<file path="src/rtl/cache_pkg.sv">
// Shared widths and address decoding for one cache line of a 4-way set-associative data cache.
package cache_pkg;

  localparam int unsigned ADDR_W      = 32;
  localparam int unsigned OFFSET_W    = 4;
  localparam int unsigned INDEX_W     = 6;
  localparam int unsigned TAG_W       = ADDR_W - INDEX_W - OFFSET_W;
  localparam int unsigned BLOCK_BYTES = 1 << OFFSET_W;
  localparam int unsigned BYTE_W      = 8;
  localparam int unsigned AGE_W       = 2;
  localparam logic [AGE_W-1:0] AGE_MAX = AGE_W'(3);

  // Fields of a byte address as seen by one line.
  typedef struct packed {
    logic [TAG_W-1:0]    tag;
    logic [INDEX_W-1:0]  index;
    logic [OFFSET_W-1:0] offset;
  } addr_fields_t;

  // Split a byte address into tag, set index and byte offset.
  function automatic addr_fields_t split_address(input logic [ADDR_W-1:0] addr);
    addr_fields_t f;
    f.tag    = addr[ADDR_W-1 -: TAG_W];
    f.index  = addr[OFFSET_W +: INDEX_W];
    f.offset = addr[OFFSET_W-1:0];
    return f;
  endfunction

endpackage

</file>
<file path="src/rtl/cache_age_counter.sv">
// 2-bit saturating LRU age counter; clear wins over increment, all updates gated by en.
module cache_age_counter
  import cache_pkg::*;
(
  input  logic             clk,
  input  logic             rst_b,
  input  logic             en,
  input  logic             clr,
  input  logic             inc,
  output logic [AGE_W-1:0] age
);

  logic [AGE_W-1:0] r_age;

  // Age register: clear has priority, increment saturates at AGE_MAX.
  always_ff @(posedge clk or negedge rst_b) begin
    if (!rst_b) begin
      r_age <= '0;
    end else if (en) begin
      if (clr) begin
        r_age <= '0;
      end else if (inc && (r_age != AGE_MAX)) begin
        r_age <= r_age + AGE_W'(1);
      end
    end
  end

  assign age = r_age;

endmodule

</file>
<file path="src/rtl/cache_line.sv">
// One way of one set: tag/valid/block storage, tag compare, byte read/write, LRU age.
// Optional dirty tracking is enabled by defining CACHE_LINE_DIRTY_EN.
module cache_line
  import cache_pkg::*;
(
  input  logic              clk,
  input  logic              rst_b,
  input  logic              ready,
  input  logic [ADDR_W-1:0] address_word,
  input  logic              try_read,
  input  logic              try_write,
  input  logic [BYTE_W-1:0] write_data,
  input  logic              reset_age,
  input  logic              increment_age,
  output logic [BYTE_W-1:0] data,
  output logic [AGE_W-1:0]  age,
  output logic              hit_miss,
  output logic              is_empty
`ifdef CACHE_LINE_DIRTY_EN
  ,
  output logic              dirty
`endif
);

  logic                               r_valid;
  logic [TAG_W-1:0]                   r_tag;
  logic [BLOCK_BYTES-1:0][BYTE_W-1:0] r_block;
  logic [BYTE_W-1:0]                  r_data;

  addr_fields_t         w_fields;
  logic                 w_hit;
  logic                 w_do_write;
  logic                 w_do_read;
  logic [INDEX_W-1:0]   w_unused_index;

  // Address decode and tag compare; independent of ready and the access strobes.
  always_comb begin
    w_fields       = split_address(address_word);
    w_unused_index = w_fields.index;
    w_hit          = r_valid && (r_tag == w_fields.tag);
    w_do_write     = ready && try_write;
    w_do_read      = ready && try_read && !try_write;
  end

  // Tag, valid and block storage: write hit updates one byte, write miss allocates a zeroed block.
  always_ff @(posedge clk or negedge rst_b) begin
    if (!rst_b) begin
      r_valid <= 1'b0;
      r_tag   <= '0;
      r_block <= '0;
    end else if (w_do_write) begin
      if (w_hit) begin
        r_block[w_fields.offset] <= write_data;
      end else begin
        r_valid                  <= 1'b1;
        r_tag                    <= w_fields.tag;
        r_block                  <= '0;
        r_block[w_fields.offset] <= write_data;
      end
    end
  end

  // Registered read data: loaded only on a read hit, otherwise holds.
  always_ff @(posedge clk or negedge rst_b) begin
    if (!rst_b) begin
      r_data <= '0;
    end else if (w_do_read && w_hit) begin
      r_data <= r_block[w_fields.offset];
    end
  end

`ifdef CACHE_LINE_DIRTY_EN
  logic r_dirty;

  // Dirty flag: set by any write (hit or allocate), cleared only by reset.
  always_ff @(posedge clk or negedge rst_b) begin
    if (!rst_b) begin
      r_dirty <= 1'b0;
    end else if (w_do_write) begin
      r_dirty <= 1'b1;
    end
  end

  assign dirty = r_dirty;
`endif

  cache_age_counter u_age (
    .clk   (clk),
    .rst_b (rst_b),
    .en    (ready),
    .clr   (reset_age),
    .inc   (increment_age),
    .age   (age)
  );

  assign data     = r_data;
  assign hit_miss = w_hit;
  assign is_empty = !r_valid;

endmodule

</file>
<file path="config.mk">
export PLATFORM = asap7
export DESIGN_NAME = cache_line
export DESIGN_NICKNAME = d
export VERILOG_FILES = /design/src/rtl/cache_pkg.sv /design/src/rtl/cache_age_counter.sv /design/src/rtl/cache_line.sv
export SDC_FILE = /design/constraint.sdc
export NUM_CORES = 1
export LEC_CHECK = 0
export BUFFER_PORTS_ARGS = -buffer_cell BUFx2_ASAP7_75t_R
export CAP_MARGIN = 20
export CORE_ASPECT_RATIO = 0.75
export CORE_MARGIN = 1
export CORE_UTILIZATION = 35
export CORNER = TC
export CTS_BUF_LIST = BUFx4_ASAP7_75t_R BUFx8_ASAP7_75t_R
export DETAILED_ROUTE_END_ITERATION = 8
export SYNTH_ARGS = -nofsm -noshare
export SYNTH_HDL_FRONTEND = slang
export SYNTH_SLANG_ARGS = --single-unit
</file>
<file path="constraint.sdc">
# times in ps, capacitances in fF
create_clock -name clk -period 360 [get_ports clk]
set_input_delay 54 -clock clk [delete_from_list [all_inputs] [get_ports clk]]
set_output_delay 54 -clock clk [all_outputs]
set_load 0.5 [all_outputs]
</file>
---- Yosys cells after proc, flatten, opt, wreduce, memory -nomap -nowiden ----
Index checks and enable logic that the tools add are counted.
storage, ports and cells
  flip-flop bits (word level) ............. 161
  input bits .............................. 47
  output and inout bits ................... 12
  word-level logic and storage cells ...... 47
cells by class
  add/sub/neg operators ................... 1
  $lt $le $gt $ge ......................... 2
  equality and inequality tests ........... 2
  mux-type cells .......................... 8
  bitwise logic cells ..................... 2
  reductions and logical operators ........ 12
operators with widths
  kind                                                                                 count
  128-bit AND                                                                          1
  128-bit bitwise mux                                                                  1
  128-bit two-way mux                                                                  1
  8-bit binary-select mux with 4-bit select                                            1
  8-bit demux with 4-bit select                                                        1
  22-bit == test                                                                       1
  8-bit two-way mux                                                                    2
  1-bit logical AND                                                                    7
  4-bit by 5-bit less-than comparator with 1-bit output, second input constant         1
  4-bit by 1-bit greater-or-equal comparator with 1-bit output, second input constant  1
  2-bit two-way mux                                                                    2
  2-bit AND reduction                                                                  2
  2-bit by 1-bit adder with 2-bit output, second input constant                        1
  1-bit logical NOT                                                                    2
  2-bit != test, second input constant                                                 1
  2-bit nonzero test                                                                   1
  1-bit NOT                                                                            1

---- Logic depth before layout (Yosys ltp) ----
Gate-level depths: netlist of run 1.
  depth in word-level cells ............... 6
  depth in mapped cells ................... 9
  gate-level depth less buffers ........... 6

---- Cells and area by module ----
Synthesis of run 1 repeated with hierarchy kept, for this count alone.
second synthesis, totals
  cells, all modules ...................... 884
  area, all modules ....................... 131.891 um^2
modules (own cells, without submodules)
  module             times used  cells an instance  area each (um^2)
  cache_line         1           874                130.345
  cache_age_counter  1           10                 1.545

---- Least setup slack after synthesis of run 1 ----
Ideal clock, no wire load.
  path kind ............................... reg-to-reg
  start point ............................. reg r_tag[14]
  end point ............................... reg r_block[40] (netlist bit)
  setup time .............................. 20.8 ps
  arrival ................................. 314.4 ps
  path slack .............................. 24.8 ps
  stages on the path, launching flop included .. 9
  buffers on the path ..................... 2
  period minus slack after synthesis ...... 335.2 ps
  cells stage by stage .................... DFFASRHQNx1 -> XNOR2x1 -> OR4x1 -> OR4x1 -> OR4x1 -> NAND2x2 -> BUFx6f -> BUFx6f -> AO32x2
on the way
  longest elaborated chain between the ends .. 3
ends and longest elaborated chain
  item                           line              source
  start, declared                cache_line.sv:26  logic [TAG_W-1:0] r_tag;
  start signal, assigned         cache_line.sv:56  r_tag <= w_fields.tag;
  22-bit == test                 cache_line.sv:40  w_hit = r_valid && (r_tag == w_fields.tag);
  1-bit logical AND              cache_line.sv:40
  128-bit two-way mux            cache_line.sv:52  if (w_hit) begin
  end signal, assigned by index  cache_line.sv:53  r_block[w_fields.offset] <= write_data;
  end signal, assigned by index  cache_line.sv:58  r_block[w_fields.offset] <= write_data;
  end, declared                  cache_line.sv:27  logic [BLOCK_BYTES-1:0][BYTE_W-1:0] r_block;
No other way between the ends.
A chain may end at the register's enable or synchronous reset.

---- Final worst setup path of run 1 ----
  start point ............................. reg r_tag[7]
  end point ............................... reg r_block[54] (netlist bit)
Same word-level chain as after synthesis.

==> results of run 1 <==
==> report_power, final <==
group          switching [mW]  internal (mW)  total, mW
Combinational          0.0976         0.0845      0.182
Clock                   0.195          0.194      0.388
Sequential             0.0199          0.356      0.375
Total                   0.312          0.634      0.946
==> worst max-delay path by stage <==
stage          slack [ps]                  start  cells after the start                 endpoint
2_1_floorplan          25  r_tag[14]$_DFFE_PN0P_                      8  r_block[40]$_DFFE_PN0P_
3_3_place_gp            3       address_word[24]                      8  r_block[42]$_DFFE_PN0P_
3_5_place_dp          0.4       address_word[24]                      8  r_block[42]$_DFFE_PN0P_
4_1_cts               -16   r_tag[7]$_DFFE_PN0P_                      6                 hit_miss
5_1_grt               -21  r_tag[13]$_DFFE_PN0P_                      9  r_block[23]$_DFFE_PN0P_
6_report              -10   r_tag[7]$_DFFE_PN0P_                      9  r_block[54]$_DFFE_PN0P_
==> kinds of logic (layout without fill, tap and decap cells) <==
kind of cell           count (synthesis)  after routing
AO/OA/AOI/OAI                        252            252
XOR/XNOR                              11             11
buffers and inverters                161            227
flip-flops                           161            161
other                                  1            161
AND/OR/NAND/NOR                      276            276
==> cell type report <==
type	instances	area (sq um)	area share [%]
well taps	122	3.56	2.38
tie cells	161	7.04	4.70
clock buffers	20	3.43	2.29
inverters	85	3.72	2.48
clock inverters	10	0.758	0.506
repair buffers	112	12.1	8.08
multi-input cells	539	58.1	38.8
flip-flops and latches	161	61.0	40.8
==> routing by layer <==
metal | vias up | GRT usage, %
M1 | 3277 | -
M6 | 0 | 0
M3 | 528 | 13.6
M5 | 2 | 1.69
M7 | - | 0
M4 | 66 | 2.33
M2 | 5179 | 19.2
==> worst max-delay path, delay by kind of cell (launching register included) <==
family	cells	cell delay, ps
DFF	1	68
AOI/OAI and AO/OA	1	27
xor gates and xnor gates	1	27
buffers and inverters	3	78
and+or+nand+nor	4	147
==> repair_timing <==
item	4_1_cts	5_1_grt
setup endpoints to repair	7	116
hold endpoints to repair	1	0
setup buffers	6	6
pin swaps	6	56
gates resized for setup	2	24
hold buffers	1	0
cloned	0	9
==> placed cells by master, fill, tap and decap left out, drive strengths merged <==
cell type / count
DFFASRHQN: 161
TIEHI: 161
NOR2: 158
BUF: 132
INV: 95
AO22: 83
NAND2: 78
OA211: 64
AO32: 48
AO21: 32
AND2: 20
OA33: 16
XNOR2: 11
OR4: 6
AND3: 5
OAI22: 3
AND4: 3
OA21: 2
AOI21: 2
OR5: 2
OR3: 2
OA31: 1
AO221: 1
AND5: 1
OR2: 1
==> through the flow <==
step	setup slack [ps]	instances	utilization (%)	TNS [ps]	instance area [sq um]
2_1_floorplan	24.8	1022	-	0	136
3_3_place_gp	2.79	1158	38.9	0	142
3_5_place_dp	0.414	1158	38.9	0	142
4_1_cts	-15.9	1195	40.3	-24.0	146
5_1_grt	-20.8	1210	41.2	-1306	150
6_report	-10.3	1210	41.2	-293	150
==> flip-flops by register name (all words and copies together), names as in the netlist <==
signal / count
r_tag: 22
u_age.age: 2
r_valid: 1
data: 8
r_block: 128
==> key figures, run 1 <==
Worst setup path
  – Crit path kind: flip-flop to flip-flop
  – CP endpoint kind: flip-flop
  – RR Endpoint: r_block[54]$_DFFE_PN0P_
  – Crit-path cells: XNOR2x1 > OR4x1 > OR4x1 > OR4x1 > BUFx3 > NAND2x2 > BUFx6f > BUFx16f > AO32x2
  – Worst-path fanout max: 8
  – Worst R2R Start: r_tag[7]$_DFFE_PN0P_
  – CP required: 407 ps
  – Slowest cell on crit path: DFFASRHQNx1
  – Most common cell on crit path: OR4x1
  – CP Launch Type: flip-flop
  – Worst Path Arrival: 418 ps
  – Largest stage delay, worst path: 68 ps
  – Worst r2r path cells: 9
  – R2r setup slk: -10 ps

CTS
  – Root Driver: BUFx8
  – TritonCTS clock tree: built
  – CTS buffer count: 17
  – # clock sinks: 161
  – CTS max path bufs: 2
  – Clock slew at reported path FFs: 17 ps
  – Clk Latency, worst-skew pair: 67 ps
  – # H-tree levels: 4

Layout
  – # diodes: 0
  – Share of layout cells above drive strength 1: 32.3%
  – Net count reported at finish: 1124
  – Synth-to-Final Area Change: 16.1%
  – Fill count: 1711

Floorplan
  – Die W: 24.2 um
  – Site row count: 61
  – IO Count: 59
  – Initial core utilization: 35.5%
  – Core area: 364 sq um
  – Die H: 18.6 um
  – Die Footprint: 450 sq um

Detailed routing
  – Via density: 7.48
  – Post-DRT Antenna Nets: 0
  – DRT M2 WL: 1180 um
  – Final wirelength: 2840 um
  – Via count: 9052
  – WL M4: 278 um
  – Initial drt markers: 291
  – DRC Markers: 0
  – DRT Pass-1 Iters: 6
  – M3 WL: 1320 um
  – Wire per inst: 2.35 um

Global routing
  – Vias in the first global route: 7927
  – Remaining global-route overflow: 0
  – Global-route wire length before repair: 4240 um
  – Largest net degree at the start of global routing: 65
  – Total track usage: 7.46%

Yosys
  – Sequential fraction of the synthesis area: 47.3%
  – XOR/XNOR Fraction of Synth Area: 1.45%
  – Post-synthesis compound-gate area fraction: 24.6%
  – Adder-Cell Fraction of Synth Area: 0%
  – Leading area contributor after synthesis: DFFASRHQNx1
  – Most common cell in the netlist: DFFASRHQNx1
  – Avg Cell Area, Syn: 0.150 sq um
  – Seq cells post-synth: 161
  – Largest family of logic cells by synthesized area: compound AO/OA/AOI/OAI gates
  – Top cell type's share of synthesized area: 47.3%
  – Main synth FF type: DFFASRHQNx1
  – Simple-gate share of the synthesized area: 18.9%
  – Yosys warning count: 1
  – Ys async rst share: 100%
  – Top cells by area, synth: DFFASRHQNx1, NOR2x1, AO22x2
  – Synth cell count leaders: DFFASRHQNx1, NOR2x1, INVx1, AO22x2, NAND2x1
  – Netlist Area Pre-Place: 129 sq um
  – Synth Instances: 862
  – Library cells used by synthesis: 31

Timing
  – Period utilization: 103%
  – Clk_skew: 4.75 ps
  – Min Hold Slack: -3.47 ps
  – Tightest Pin Transition: 158 ps
  – Slew headroom: 50.6%
  – FMAX: 2.70 GHz
  – Final WS setup: -10.3 ps
  – Final setup viols: 69
  – Final Hold Fails: 2
  – Final slew viol count: 0
  – RSZ-0062 raised after global routing: true
  – Min Clock Period, post-route: 370 ps

Power
  – LEAKAGE: 109 nW
  – Tot Pwr: 946 uW
  – Power Density: 6320 nW/um^2
  – Max IR drop VDD: 0.00409 V

Run
  – Total of max-cap violations: 0

Run status
  – Failing checks: hold timing, setup timing
  – Status: finished, violations left

Placed design
  – DP Wirelength: 1800 um
  – Number of port buffers: 52
  – Gpl congestion: 0.550

Min path
  – Worst Hold Class: input pin to asynchronous set/reset pin
(Power assumes the default switching activity.)
==> run 2, diff against run 1 <==
CORE_UTILIZATION = 45   (was 35)
RECOVER_POWER = 25   (was default)
==> run 2 against run 1 <==
- the run ends with setup timing unresolved
- critical path depth is 3 lower
- routed wire length up 9.7%
- utilization increased by 13 points
- cell count is 2.1% higher
- register-to-register slack got worse by 2 ps
- count of clock-buffer cells in the layout increased by 6
- first-iteration DRC count is 25% higher
- sequential share of layout area down 0.90 points
- fmax shrank 3.9%
- worst hold slack better by 10 ps
- largest cell class unchanged
==> key figures, run 2 (synthesized netlist as in run 1, its figures left out) <==
Placed design
  – Area after DPL: 141 sq um
  – Number of port buffers: 52
  – DP Wirelength: 1910 um
  – Gpl congestion: 0.569

CTS
  – Clk Latency, worst-skew pair: 83 ps
  – # clock sinks: 161
  – TritonCTS clock tree: built
  – Clock slew at reported path FFs: 17 ps
  – CTS max path bufs: 2
  – # H-tree levels: 4
  – CTS buffer count: 17
  – Root Driver: BUFx4

Worst setup path
  – CP required: 306 ps
  – CP Launch Type: flip-flop
  – CP endpoint kind: output port
  – Worst Path Arrival: 331 ps
  – Worst-path fanout max: 2
  – R2r setup slk: -13 ps
  – Crit path kind: flip-flop to output port

Detailed routing
  – DRC Markers: 0
  – Wire per inst: 2.52 um
  – DRT Pass-1 Iters: 4
  – Via count: 9589
  – Final wirelength: 3120 um
  – Post-DRT Antenna Nets: 0
  – Via density: 7.76
  – Initial drt markers: 363

Global routing
  – Global-route wire length before repair: 4430 um
  – Remaining global-route overflow: 0
  – Vias in the first global route: 7915
  – Total track usage: 10.0%
  – Largest net degree at the start of global routing: 61

Min path
  – Worst Hold Class: input pin to flip-flop

Power
  – Max IR drop VDD: 0.00257 V
  – LEAKAGE: 114 nW
  – Power Density: 6390 nW/um^2

Timing
  – Final slew viol count: 0
  – Period utilization: 107%
  – RSZ-0062 raised after global routing: true
  – Clk_skew: 5.00 ps
  – Final setup viols: 84
  – Final WS setup: -25.4 ps
  – Min Clock Period, post-route: 385 ps
  – Slew headroom: 15.8%
  – FMAX: 2.59 GHz
  – Final Hold Fails: 0
  – Tightest Pin Transition: 270 ps

Layout
  – Largest reg by FF count: r_block
  – Most frequent cells in the layout: DFFASRHQNx1, TIEHIx1, NOR2x1, INVx1, AO22x2
  – Finished Cell Area: 153 sq um
  – FF/Latch Area: 61.0 sq um
  – Share of layout cells above drive strength 1: 34.7%
  – Area of the multi-input gates: 58.2 sq um
  – Largest register FFs: 128
  – Fill count: 1536
  – # diodes: 0
  – Net count reported at finish: 1163
  – Fin util: 53.9%
  – Synth-to-Final Area Change: 18.7%

Run status
  – Status: finished, violations left
  – Failing checks: setup timing

Floorplan
  – IO Count: 59
  – Initial core utilization: 45.4%
  – Core area: 284 sq um
  – Die H: 16.7 um
  – Site row count: 54
  – Die Footprint: 359 sq um
  – Die W: 21.5 um

Run
  – Total of max-cap violations: 0
## run 2: changes by cell type in the layout (fill, tap and decap cells not counted), moves of 3 or more
cell     delta
BUFx4       +4
BUFx2      +27
BUFx12f     +3
BUFx6f     +15
## run 2: worst max-delay path: stages (launching register included)
cell	delay [ps]
DFFASRHQNx1	69
XNOR2x1	27
OR4x1	44
OR4x1	41
OR4x1	38
INVx1	12
BUFx3	17
## run 2: path summary, 6_finish.rpt
| path | depth (start not counted) | start | endpoint |
|---|---|---|---|
| setup / recovery | 6 | r_tag[11]$_DFFE_PN0P_ | hit_miss |
| hold / removal | 3 | ready | u_age.age[1]$_DFFE_PN0P_ |
| setup reg to reg | 9 | r_tag[11]$_DFFE_PN0P_ | r_block[52]$_DFFE_PN0P_ |
| hold reg to reg | 1 | u_age.age[0]$_DFFE_PN0P_ | u_age.age[0]$_DFFE_PN0P_ |
| max in group asynchronous | 4 | rst_b | r_block[86]$_DFFE_PN0P_ |
| min in group asynchronous | 3 | rst_b | r_tag[13]$_DFFE_PN0P_ |
## run 2: layout make-up
type                       instances  share of cell area [%]
tap                              108                    2.06
clock buffer                      26                    2.69
inverter                          85                    2.43
timing repair buffer             150                    10.1
clock inverter                     5                   0.219
tie                              161                    4.60
sequential                       161                    39.9
multi-input combinational        540                    38.0
## run 2: where the power goes
part	total (mW)	switching, mW	internal [mW]
Combinational	0.196	0.105	0.0910
Clock	0.407	0.187	0.220
Sequential	0.375	0.0198	0.356
Total	0.978	0.312	0.667
## run 2: what timing repair did
item                                    CTS  global route
endpoints found under the setup margin    5           127
gates cloned                              0            17
endpoints found under the hold margin    39             3
resized for setup                         3            58
hold buffers                             26             1
setup buffers                             4            11
pin swaps                                 5            55
## run 2: stage by stage
| step | cells | setup TNS [ps] | setup slack [ps] | power, mW | hold slack, ps |
|---|---|---|---|---|---|
| 6_report | 1236 | -558 | -25.4 | 0.978 | 6.62 |
| 5_1_grt | 1236 | -1285 | -39.9 | 1.01 | 2.04 |
| 4_1_cts | 1208 | -30.2 | -29.6 | 0.963 | 2.62 |
| 3_5_place_dp | 1147 | 0 | 4.02 | 0.554 | 63.3 |
| 3_3_place_gp | 1147 | 0 | 4.33 | 0.553 | 61.7 |
| 2_1_floorplan | 1022 | 0 | 24.8 | 0.511 | 32.8 |
## run 2: metal layers
metal	GRT usage (%)	wire (um)	vias up
M7	0	0	-
M6	0	0	0
M5	2.53	77	0
M4	3.27	366	80
M3	16.9	1390	656
M2	27.4	1280	5498
M1	-	-	3355
